==> config.mk <==
export PLATFORM = asap7
export DESIGN_NAME = ram_bus_bridge
export DESIGN_NICKNAME = d
export VERILOG_FILES = /design/src/rtl/ram_bus_bridge_pkg.sv /design/src/rtl/ram_bus_timeout_counter.sv /design/src/rtl/ram_bus_bridge.sv
export SDC_FILE = /design/constraint.sdc
export NUM_CORES = 1
export LEC_CHECK = 0
export ABC_AREA = 1
export BUFFER_PORTS_ARGS = -buffer_cell BUFx3_ASAP7_75t_R
export CORE_MARGIN = 2
export CORE_UTILIZATION = 39
export CORNER = BC
export DETAILED_ROUTE_END_ITERATION = 6
export PLACE_DENSITY = 0.73
export SYNTH_ARGS = -nofsm -noshare
export SYNTH_HDL_FRONTEND = slang
export SYNTH_SLANG_ARGS = --single-unit
==> constraint.sdc <==
# times in ps, capacitances in fF
create_clock -name clock -period 270 [get_ports clock]
set_input_delay 13.5 -clock clock [delete_from_list [all_inputs] [get_ports clock]]
set_output_delay 13.5 -clock clock [all_outputs]
set_load 0.5 [all_outputs]
==> src/rtl/ram_bus_bridge_pkg.sv <==
//==============================================================================
// Module      : ram_bus_bridge_pkg
// Description : Shared encodings and widths for the RAM-to-bus bridge: FSM
//               state codes, RAM operation codes, byte-select width and the
//               core register-bus widths.
// Revision    : 1.0 - initial release
//==============================================================================
`timescale 1ns/1ps
`default_nettype none

package ram_bus_bridge_pkg;

    // Bridge FSM state encodings
    localparam logic [1:0] c_st_idle    = 2'b00;
    localparam logic [1:0] c_st_request = 2'b01;
    localparam logic [1:0] c_st_done    = 2'b10;

    // Core RAM operation codes
    localparam logic c_ram_write = 1'b1;
    localparam logic c_ram_read  = 1'b0;

    // Byte-select bus width (one bit per byte lane)
    localparam int c_sel_width = 4;

    // Register-bus widths used by the core
    localparam int c_reg_addr_width = 32;
    localparam int c_reg_data_width = 32;

endpackage

`default_nettype wire

==> src/rtl/ram_bus_timeout_counter.sv <==
//==============================================================================
// Module      : ram_bus_timeout_counter
// Description : Counts cycles spent waiting for a slave acknowledge. The
//               expired flag is raised on the last permitted wait cycle,
//               i.e. when the count reaches TIMEOUT_CYCLES-1.
// Revision    : 1.0 - initial release
//==============================================================================
`timescale 1ns/1ps
`default_nettype none

module ram_bus_timeout_counter #(
    parameter int TIMEOUT_CYCLES = 255
) (
    input  logic clk,
    input  logic rst,
    input  logic i_clear,
    input  logic i_enable,
    output logic o_expired
);

    localparam int                     c_cnt_width = $clog2(TIMEOUT_CYCLES + 1);
    localparam logic [c_cnt_width-1:0] c_last      = c_cnt_width'(TIMEOUT_CYCLES - 1);

    logic [c_cnt_width-1:0] r_count;

    // Wait-cycle counter: clear wins over increment
    always_ff @(posedge clk or posedge rst) begin
        if (rst) begin
            r_count <= '0;
        end else if (i_clear) begin
            r_count <= '0;
        end else if (i_enable) begin
            r_count <= r_count + 1'b1;
        end
    end

    assign o_expired = (r_count == c_last);

endmodule

`default_nettype wire

==> src/rtl/ram_bus_bridge.sv <==
//==============================================================================
// Module      : ram_bus_bridge
// Description : Converts the core's single-cycle RAM access into a registered
//               request/acknowledge transaction towards a variable-latency
//               slave, stalling the pipeline until the release cycle.
//               Optional feature macro: RAM_BUS_BRIDGE_WRITE_POST_EN
//               (writes are posted and do not stall the core).
// Revision    : 1.0 - initial release
//==============================================================================
`timescale 1ns/1ps
`default_nettype none

module ram_bus_bridge
    import ram_bus_bridge_pkg::*;
#(
    parameter int ADDR_WIDTH     = c_reg_addr_width,
    parameter int DATA_WIDTH     = c_reg_data_width,
    parameter int TIMEOUT_CYCLES = 255
) (
    input  logic                   clock,
    input  logic                   reset,
    input  logic                   cpu_chip_enable,
    input  logic                   cpu_operation,
    input  logic [c_sel_width-1:0] cpu_select_signal,
    input  logic [ADDR_WIDTH-1:0]  cpu_addr,
    input  logic [DATA_WIDTH-1:0]  cpu_write_data,
    output logic [DATA_WIDTH-1:0]  cpu_read_data,
    output logic                   stall_request,
    output logic                   bus_error,
    output logic                   mem_request,
    output logic                   mem_write_enable,
    output logic [c_sel_width-1:0] mem_byte_enable,
    output logic [ADDR_WIDTH-1:0]  mem_addr,
    output logic [DATA_WIDTH-1:0]  mem_write_data,
    input  logic [DATA_WIDTH-1:0]  mem_read_data,
    input  logic                   mem_ack
);

    logic [1:0]             r_state;
    logic                   r_mem_request;
    logic                   r_mem_write_enable;
    logic [c_sel_width-1:0] r_mem_byte_enable;
    logic [ADDR_WIDTH-1:0]  r_mem_addr;
    logic [DATA_WIDTH-1:0]  r_mem_write_data;
    logic [DATA_WIDTH-1:0]  r_read_data;
    logic                   r_bus_error;
    logic                   r_posted_txn;

    logic w_accept;
    logic w_cnt_enable;
    logic w_expired;
    logic w_stall;
    logic w_unused_addr_bits;

    // The slave is word-addressed; byte offset is carried by the byte enables
    assign w_unused_addr_bits = ^cpu_addr[1:0];

    assign w_accept     = (r_state == c_st_idle) && cpu_chip_enable;
    assign w_cnt_enable = (r_state == c_st_request) && !mem_ack && !w_expired;

    ram_bus_timeout_counter #(
        .TIMEOUT_CYCLES (TIMEOUT_CYCLES)
    ) u_timeout (
        .clk       (clock),
        .rst       (reset),
        .i_clear   (w_accept),
        .i_enable  (w_cnt_enable),
        .o_expired (w_expired)
    );

    // Transaction FSM with registered slave-side outputs and read capture
    always_ff @(posedge clock or posedge reset) begin
        if (reset) begin
            r_state            <= c_st_idle;
            r_mem_request      <= 1'b0;
            r_mem_write_enable <= 1'b0;
            r_mem_byte_enable  <= '0;
            r_mem_addr         <= '0;
            r_mem_write_data   <= '0;
            r_read_data        <= '0;
            r_bus_error        <= 1'b0;
            r_posted_txn       <= 1'b0;
        end else begin
            r_bus_error <= 1'b0;
            case (r_state)
                c_st_idle: begin
                    if (cpu_chip_enable) begin
                        r_mem_request      <= 1'b1;
                        r_mem_write_enable <= cpu_operation;
                        r_mem_byte_enable  <= cpu_select_signal;
                        r_mem_addr         <= {cpu_addr[ADDR_WIDTH-1:2], 2'b00};
                        r_mem_write_data   <= cpu_write_data;
`ifdef RAM_BUS_BRIDGE_WRITE_POST_EN
                        r_posted_txn       <= (cpu_operation == c_ram_write);
`else
                        r_posted_txn       <= 1'b0;
`endif
                        r_state            <= c_st_request;
                    end
                end
                c_st_request: begin
                    if (mem_ack) begin
                        r_mem_request <= 1'b0;
                        r_read_data   <= (r_mem_write_enable == c_ram_read) ? mem_read_data : '0;
                        r_state       <= c_st_done;
                    end else if (w_expired) begin
                        r_mem_request <= 1'b0;
                        r_read_data   <= '0;
                        r_bus_error   <= 1'b1;
                        r_state       <= c_st_done;
                    end
                end
                c_st_done: begin
                    r_state <= c_st_idle;
                end
                default: begin
                    r_state       <= c_st_idle;
                    r_mem_request <= 1'b0;
                end
            endcase
        end
    end

`ifdef RAM_BUS_BRIDGE_WRITE_POST_EN
    // Posted writes release the core at once; any access arriving while a
    // post is outstanding (including its release cycle) waits for its turn
    always_comb begin
        w_stall = 1'b0;
        case (r_state)
            c_st_idle:    w_stall = cpu_chip_enable && (cpu_operation != c_ram_write);
            c_st_request: w_stall = cpu_chip_enable;
            c_st_done:    w_stall = cpu_chip_enable && r_posted_txn;
            default:      w_stall = cpu_chip_enable;
        endcase
    end
`else
    // Freeze the core from acceptance until the release cycle
    always_comb begin
        w_stall = cpu_chip_enable && (r_state != c_st_done) && !r_posted_txn;
    end
`endif

    assign stall_request    = w_stall;
    assign cpu_read_data    = (r_state == c_st_done) ? r_read_data : '0;
    assign bus_error        = r_bus_error;
    assign mem_request      = r_mem_request;
    assign mem_write_enable = r_mem_write_enable;
    assign mem_byte_enable  = r_mem_byte_enable;
    assign mem_addr         = r_mem_addr;
    assign mem_write_data   = r_mem_write_data;

endmodule

`default_nettype wire

# Yosys cells after proc, flatten, opt, wreduce, memory -nomap -nowiden
# Cells that the tools add are included.
# op_classes
n_addsub,1
n_eq_ne,6
mux,17
n_bitwise,1
reduce_logical,13
# ops
cell,n
32-bit two-way mux,4
8-bit two-way mux,2
8-bit by 1-bit adder with 8-bit output (second input constant),1
8-bit == test (second input constant),1
1-bit two-way mux,6
2-bit two-way mux,3
2-bit AND reduction,3
1-bit logical AND,4
2-bit != test (second input constant),2
2-bit one-hot mux with 2 select lines,1
2-bit nonzero test,2
3-bit != test (second input constant),1
1-bit one-hot mux with 3 select lines,1
3-bit AND reduction,1
2-bit by 1-bit == test with 1-bit output (second input constant),1
2-bit == test (second input constant),1
1-bit logical NOT,2
2-bit logical NOT,1
1-bit NOT,1
# totals
register_bits,111
input_bits,105
output_inout_bits,104
word_cells,47

# Depth between registers and ports, before layout
# Gate-level depths: netlist (run 1).
# logic_depth
ltp_word,5
mapped_depth,7
ltp_nobuf,7

# Hierarchy
# From an unflattened synthesis (run 1), not the netlist that was laid out.
# unflattened
cells_unflattened,651
area_unflattened_um2,87.640
# by_module_without_submodules
mod,n_inst,cells_per_inst,area_each_um2,seq_area_each_um2
ram_bus_bridge,1,598,80.321,39.045
ram_bus_timeout_counter,1,53,7.319,3.033

# Worst setup path before layout (run 1)
# OpenSTA, ideal clock, no wires.
# synth_timing
path_type,register to register
startpoint,reg u_timeout.r_count[0]
endpoint,reg r_read_data[10]
setup_ps,15.3
arrival_ps,171.7
t_required_ps,254.7
setup_slack_ps,83.0
path_stages_with_launch,8
n_path_buf,1
period_less_slack_ps,187.0
cell_sequence,DFFASRHQNx1 > INVx2 > NOR2x1 > NAND2x1 > OAI21x1 > AND2x4 > BUFx12f > OAI21x1
# synth_via
elab_chain_len,3
# synth_lines
item,line,rtl
from (decl),ram_bus_timeout_counter.sv:24,logic [c_cnt_width-1:0] r_count;
from (signal assigned),ram_bus_timeout_counter.sv:33,r_count <= r_count + 1'b1;
8-bit == test,ram_bus_timeout_counter.sv:37,assign o_expired = (r_count == c_last);
2-bit nonzero test (no source line),-,
2-bit AND reduction (no source line),-,
to (signal assigned),ram_bus_bridge.sv:104,r_read_data <= (r_mem_write_enable == c_ram_read) ? mem_read_data : '0;
to (decl),ram_bus_bridge.sv:45,logic [DATA_WIDTH-1:0] r_read_data;
# No other way between the ends.
# A chain may end at the register's enable or synchronous reset.

# Worst setup path in the final report (run 1)
# layout_timing
startpoint,reg r_state[1]
endpoint,out cpu_read_data[22]
# layout_via
elab_chain_len,2
# layout_lines
item,line,rtl
from (decl),ram_bus_bridge.sv:39,logic [1:0] r_state;
from (signal assigned),ram_bus_bridge.sv:74,r_state <= c_st_idle;
from (signal assigned),ram_bus_bridge.sv:98,r_state <= c_st_request;
from (signal assigned),ram_bus_bridge.sv:105,r_state <= c_st_done;
2-bit == test,ram_bus_bridge.sv:144,assign cpu_read_data = (r_state == c_st_done) ? r_read_data : '0;
32-bit two-way mux,ram_bus_bridge.sv:144,
to (decl),ram_bus_bridge.sv:27,"output logic [DATA_WIDTH-1:0] cpu_read_data,"
# No other way between the ends.

==> flow_summary.json, run 1 <==
{
  "root_buffer": "BUFx4",
  "avgSynthCellArea_um2": 0.137,
  "fin_crit_ps": 221,
  "clkPwrFrac": 0.108,
  "critical-path-max-stage-delay_ps": 57,
  "m3RoutedLength_um": 1040,
  "grt_use_total": 0.0777,
  "sequentialPowerShare": 0.367,
  "cts.sinks": 111,
  "fin_crit_sh": 0.817,
  "clk_latency_ps": 51,
  "min_path_type": "input pin to flip-flop",
  "use_m3": 0.142,
  "routed-via-count": 7098,
  "die-area_um2": 333,
  "die_h_um": 18.3,
  "crit_family": "buffers and inverters",
  "crit_path_start": "r_state[1]$_DFFE_PP0P_",
  "switchingPower_mw": 1.15,
  "seqCellArea_um2": 42.1,
  "drt_iter0_drc": 148,
  "num-fill-cells": 899,
  "start_util": 0.398,
  "clock.fmax_mhz": 4530,
  "synth.cell_area_um2": 79.3,
  "end_kind": "output pin",
  "p_leak_nw": 59.2,
  "nets": 1253,
  "multiInputGateArea_um2": 27.2,
  "grt_max_degree": 76,
  "powerDensity_nw_per_um2": 24500,
  "yosys_warnings": 1,
  "worst-setup-path-type": "flip-flop to output pin",
  "r2r_end": "r_read_data[21]$_DFFE_PP0P_",
  "synth_top_area_cell": "DFFASRHQNx1",
  "busiest_layer": "M2",
  "outcome": "finished clean",
  "cts_setup_buffers": 0,
  "die_w_um": 18.3,
  "cp_num_buf_inv": 3,
  "reg2reg_slack_ps": 52,
  "holdWs_ps": 3.63,
  "r2r_start": "u_timeout.r_count[0]$_DFFE_PP0P_",
  "final_common_cell": "BUFx2",
  "ant_nets": 0,
  "drt-m2-wl_um": 755,
  "diodes": 0,
  "combPwrFrac": 0.526,
  "max_cap_violations": 0,
  "arrival_ps": 207,
  "ios": 209,
  "ir_worst_vdd_uv": 6990,
  "p_total_mw": 3.06,
  "wl_um": 2240,
  "fin_skew_ps": 3.67,
  "fp-row-count": 52,
  "crit_slowest_cell": "DFFASRHQNx1",
  "port_buffers": 204,
  "routedWlPerCell_um": 1.78,
  "synth_top_area_frac": 0.531,
  "core_area_um2": 199,
  "final_util": 0.625,
  "crit_end": "cpu_read_data[22]",
  "path_cells": "INVx1 > BUFx3 > AND3x1 > BUFx3",
  "routed-wl-m4_um": 336,
  "gp_congestion": 0.554,
  "setup_viol_count_final": 0,
  "crit_cells": 4,
  "drive_above_1_share": 0.446,
  "reg2reg_depth": 6,
  "cp_data_required_time_ps": 257,
  "ys_types": 25,
  "ys_seq_area_frac": 0.531,
  "use_m4": 0.0472,
  "hold_viol_final": 0,
  "grt_overflow": 0,
  "numCtsBuffers": 9,
  "start_kind": "flip-flop",
  "crit_top_cell": "BUFx3",
  "finalSetupTns_ps": 0,
  "syn_inst": 579,
  "slew-limit-headroom": 0.514,
  "firstDrtPassIters": 4,
  "worst_slew_pin_slew_ps": 156,
  "cts_max_level": 3,
  "synth.area.top_cells": "DFFASRHQNx1, NOR2x1, INVx1",
  "finalMaxSlewViolations": 0,
  "grt_util_m2": 0.162,
  "path_clk_slew_ps": 25,
  "dp_hpwl_um": 1460,
  "grt_pass1_wl_um": 3390,
  "vias_per_cell": 5.65,
  "worstPathMaxFanout": 32,
  "grt_pass1_vias": 6460,
  "p_int_mw": 1.90,
  "drc_errors": 0,
  "layout_common_cells": "BUFx2, BUFx3, INVx1, DFFASRHQNx1, TIEHIx1",
  "ys_seq_elements": 111,
  "swShare": 0.377,
  "cts_tree": "built",
  "area_delta_synth_final_pct": 57.2,
  "rsz0062_at_grt": "no",
  "clock_path_buffers": 2
}
## cell usage after synthesis (all sizes together)
master     instances
DFFASRHQN        111
AND2               4
AND3              35
OR2                1
OA21               1
NOR2              77
TIELO              1
OAI21             41
XOR2               1
TIEHI              1
INV              147
NAND2              9
OR4               32
NAND3              2
NOR3               3
AOI21              5
BUF               38
AO21              70
## worst reg2reg max path, stage delays in order (launching register included)
cell	delay [ps]
DFFASRHQNx1	59
INVx2	16
NOR2x1	11
NAND2x1	14
OAI21x1	27
AND2x4	41
OAI21x1	37
## final cells by class
type	instances	area share
well taps	104	0.0243
tie cells	113	0.0397
clock buffers	9	0.00737
inverters	147	0.0523
multi-input cells	281	0.218
flip-flops and latches	111	0.338
repair buffers	485	0.313
clock inverters	7	0.00714
## power by group through the flow
stage	clock network, mW	registers, mW	logic [mW]
2_1_floorplan	0	1.11	0.914
3_3_place_gp	0	1.13	1.29
3_5_place_dp	0	1.13	1.30
4_1_cts	0.334	1.12	1.57
5_1_grt	0.349	1.14	1.69
6_report	0.329	1.12	1.61
## kinds of logic after synthesis
logic type,share of synthesized area
buffers and inverters,0.127
other,0.00110
AND/OR/NAND/NOR,0.193
flip-flops,0.531
AO/OA/AOI/OAI,0.146
XOR/XNOR,0.00202
## sequential cells by signal, summed over array words and instances (netlist names)
signal             flops
r_state                2
u_timeout.r_count      8
mem_request            1
bus_error              1
mem_write_enable       1
r_read_data           32
mem_byte_enable        4
mem_addr              30
mem_write_data        32
## per-layer routing
| metal | up-vias | part of all wire |
|---|---|---|
| M3 | 511 | 0.46 |
| M2 | 3676 | 0.34 |
| M7 | - | 0 |
| M1 | 2799 | - |
| M4 | 112 | 0.15 |
| M6 | 0 | 0 |
| M5 | 0 | 0.050 |
## what timing repair did
| item | 4_1_cts | 5_1_grt |
|---|---|---|
| setup endpoints to repair | 0 | 0 |
| endpoints found under the hold margin | 141 | 59 |
| gates resized for setup | 0 | 0 |
| hold buffers | 198 | 71 |
## how the worst min path moves through the flow
| stage | startpoint | to | slack (ps) | depth (start not counted) |
|---|---|---|---|---|
| floorplan | cpu_write_data[1] | mem_write_data[1]$_DFFE_PP0P_ | 16 | 1 |
| global placement | cpu_write_data[2] | mem_write_data[2]$_DFFE_PP0P_ | 27 | 2 |
| detailed placement | cpu_addr[19] | mem_addr[19]$_DFFE_PP0P_ | 27 | 2 |
| CTS | cpu_write_data[25] | mem_write_data[25]$_DFFE_PP0P_ | -29 | 2 |
| global route | mem_read_data[18] | r_read_data[18]$_DFFE_PP0P_ | 1 | 6 |
| finish | mem_read_data[18] | r_read_data[18]$_DFFE_PP0P_ | 4 | 6 |
## through the flow
step	cell area [um2]	std cells	setup slack, ps
floorplan	84.1	690	51.5
global placement	103	972	66.0
detailed placement	103	972	63.9
CTS	119	1186	50.7
global route	125	1257	40.5
finish	125	1257	49.4
Power figures use the tool's default switching activity.
==> run 2: changes to the inputs <==
clock period = 230 ps   (was 270 ps; I/O delays follow)
==> run 2 against run 1 <==
Effect of this change:
- sequential share of layout area fell by 0.34 points
- die area did not move
- core utilization rose by 0.64 points
- wire length rose by 2.2%
- combinational power rose by 17%
- first-iteration DRC count fell by 4.1%
- global-route usage rose by 0.068 points
- critical endpoint is now cpu_read_data[26]
- largest cell class unchanged
==> flow_summary.json, run 2 (synthesis results as in run 1) <==
{
  "ios": 209,
  "fp-row-count": 52,
  "min_path_type": "input pin to flip-flop",
  "cts.sinks": 111,
  "worst_slew_pin_slew_ps": 106,
  "grt_overflow": 0,
  "dp_hpwl_um": 1500,
  "hold_viol_final": 0,
  "placed_area_um2": 103,
  "numCtsBuffers": 9,
  "wl_um": 2290,
  "firstDrtPassIters": 4,
  "drt_iter0_drc": 142,
  "cts_tree": "built",
  "port_buffers": 204,
  "die_w_um": 18.3,
  "setup_viol_count_final": 0,
  "max_cap_violations": 0,
  "drive_above_1_share": 0.453,
  "slew-limit-headroom": 0.667,
  "worst-setup-path-type": "flip-flop to output pin",
  "finalSetupTns_ps": 0,
  "die_h_um": 18.3,
  "end_kind": "output pin",
  "drc_errors": 0,
  "cts_max_level": 3,
  "fin_crit_sh": 0.955,
  "path_clk_slew_ps": 25,
  "routed-via-count": 7318,
  "layout_common_cells": "BUFx2, BUFx3, INVx1, DFFASRHQNx1, TIEHIx1",
  "arrival_ps": 208,
  "start_util": 0.398,
  "ir_worst_vdd_uv": 8450,
  "p_leak_nw": 59.9,
  "die-area_um2": 333,
  "final_util": 0.631,
  "powerDensity_nw_per_um2": 28800,
  "grt_max_degree": 51,
  "grt_pass1_wl_um": 3430,
  "nets": 1269,
  "root_buffer": "BUFx4",
  "num-fill-cells": 885,
  "clock.fmax_mhz": 4550,
  "core_area_um2": 199,
  "routedWlPerCell_um": 1.80,
  "start_kind": "flip-flop",
  "fin_crit_ps": 220,
  "outcome": "finished clean",
  "fin_skew_ps": 4.33,
  "diodes": 0,
  "final_common_cell": "BUFx2",
  "vias_per_cell": 5.75,
  "cts_resized": 0,
  "gp_congestion": 0.560,
  "grt_pass1_vias": 6573,
  "clock_path_buffers": 2,
  "grt_use_total": 0.0783,
  "worstPathMaxFanout": 32,
  "ant_nets": 0,
  "cp_data_required_time_ps": 219,
  "rsz0062_at_grt": "no",
  "postLayoutCellArea_um2": 126,
  "finalMaxSlewViolations": 0,
  "clk_latency_ps": 51,
  "area_delta_synth_final_pct": 58.8
}
[run 2: report_power, final]
| group | leakage [nW] | switching [mW] | internal [mW] |
|---|---|---|---|
| clock | 1.40 | 0.268 | 0.146 |
| combinational | 46.2 | 0.851 | 1.04 |
| sequential | 12.3 | 0.243 | 1.07 |
| total | 59.9 | 1.36 | 2.26 |
[run 2: metrics by stage]
| stage | power, mW | cells | hold slack (ps) | worst slack, ps |
|---|---|---|---|---|
| 2_1_floorplan | 2.38 | 690 | 14.4 | 13.5 |
| 3_3_place_gp | 2.84 | 974 | 25.3 | 34.2 |
| 3_5_place_dp | 2.86 | 974 | 25.5 | 33.2 |
| 4_1_cts | 3.57 | 1191 | -24.4 | 12.4 |
| 5_1_grt | 3.75 | 1273 | -0.0878 | 1.56 |
| 6_report | 3.62 | 1273 | 1.87 | 10.4 |
[run 2: metal layers]
metal,GRT usage,up-vias,wire length [um]
M7,0,-,0
M6,0,0,0
M5,0.0293,0,112
M4,0.0480,114,332
M3,0.145,530,1070
M2,0.164,3843,779
M1,-,2831,-
[run 2: timing repair]
action / 4_1_cts / 5_1_grt
endpoints found under the hold margin: 129 / 62
hold buffers: 201 / 82
setup buffers: 0 / 0
[run 2: final timing paths]
path,from,to,slack [ps],cells past startpoint
max,r_state[1]$_DFFE_PP0P_,cpu_read_data[26],10,4
min,mem_read_data[10],r_read_data[10]$_DFFE_PP0P_,2,6
max reg2reg,r_state[0]$_DFFE_PP0P_,mem_addr[21]$_DFFE_PP0P_,14,5
min reg2reg,r_read_data[27]$_DFFE_PP0P_,r_read_data[27]$_DFFE_PP0P_,38,1
max in group asynchronous,reset,mem_write_data[23]$_DFFE_PP0P_,149,5
min in group asynchronous,reset,mem_write_data[17]$_DFFE_PP0P_,6,4
[run 2: cell type report]
class / instances / area, um2 / area share
clock inverter: 6 / 1.04 / 0.00822
clock buffer: 10 / 1.15 / 0.00915
tie: 113 / 4.94 / 0.0393
sequential: 111 / 42.1 / 0.334
timing repair buffer: 501 / 39.9 / 0.317
tap: 104 / 3.03 / 0.0241
inverter: 147 / 6.52 / 0.0518
multi-input combinational: 281 / 27.2 / 0.216
[run 2: critical path, cell delays in order, from the launching register on]
cell	delay (ps)
DFFASRHQNx1	57
INVx1	17
BUFx3	35
AND3x1	27
BUFx3	13
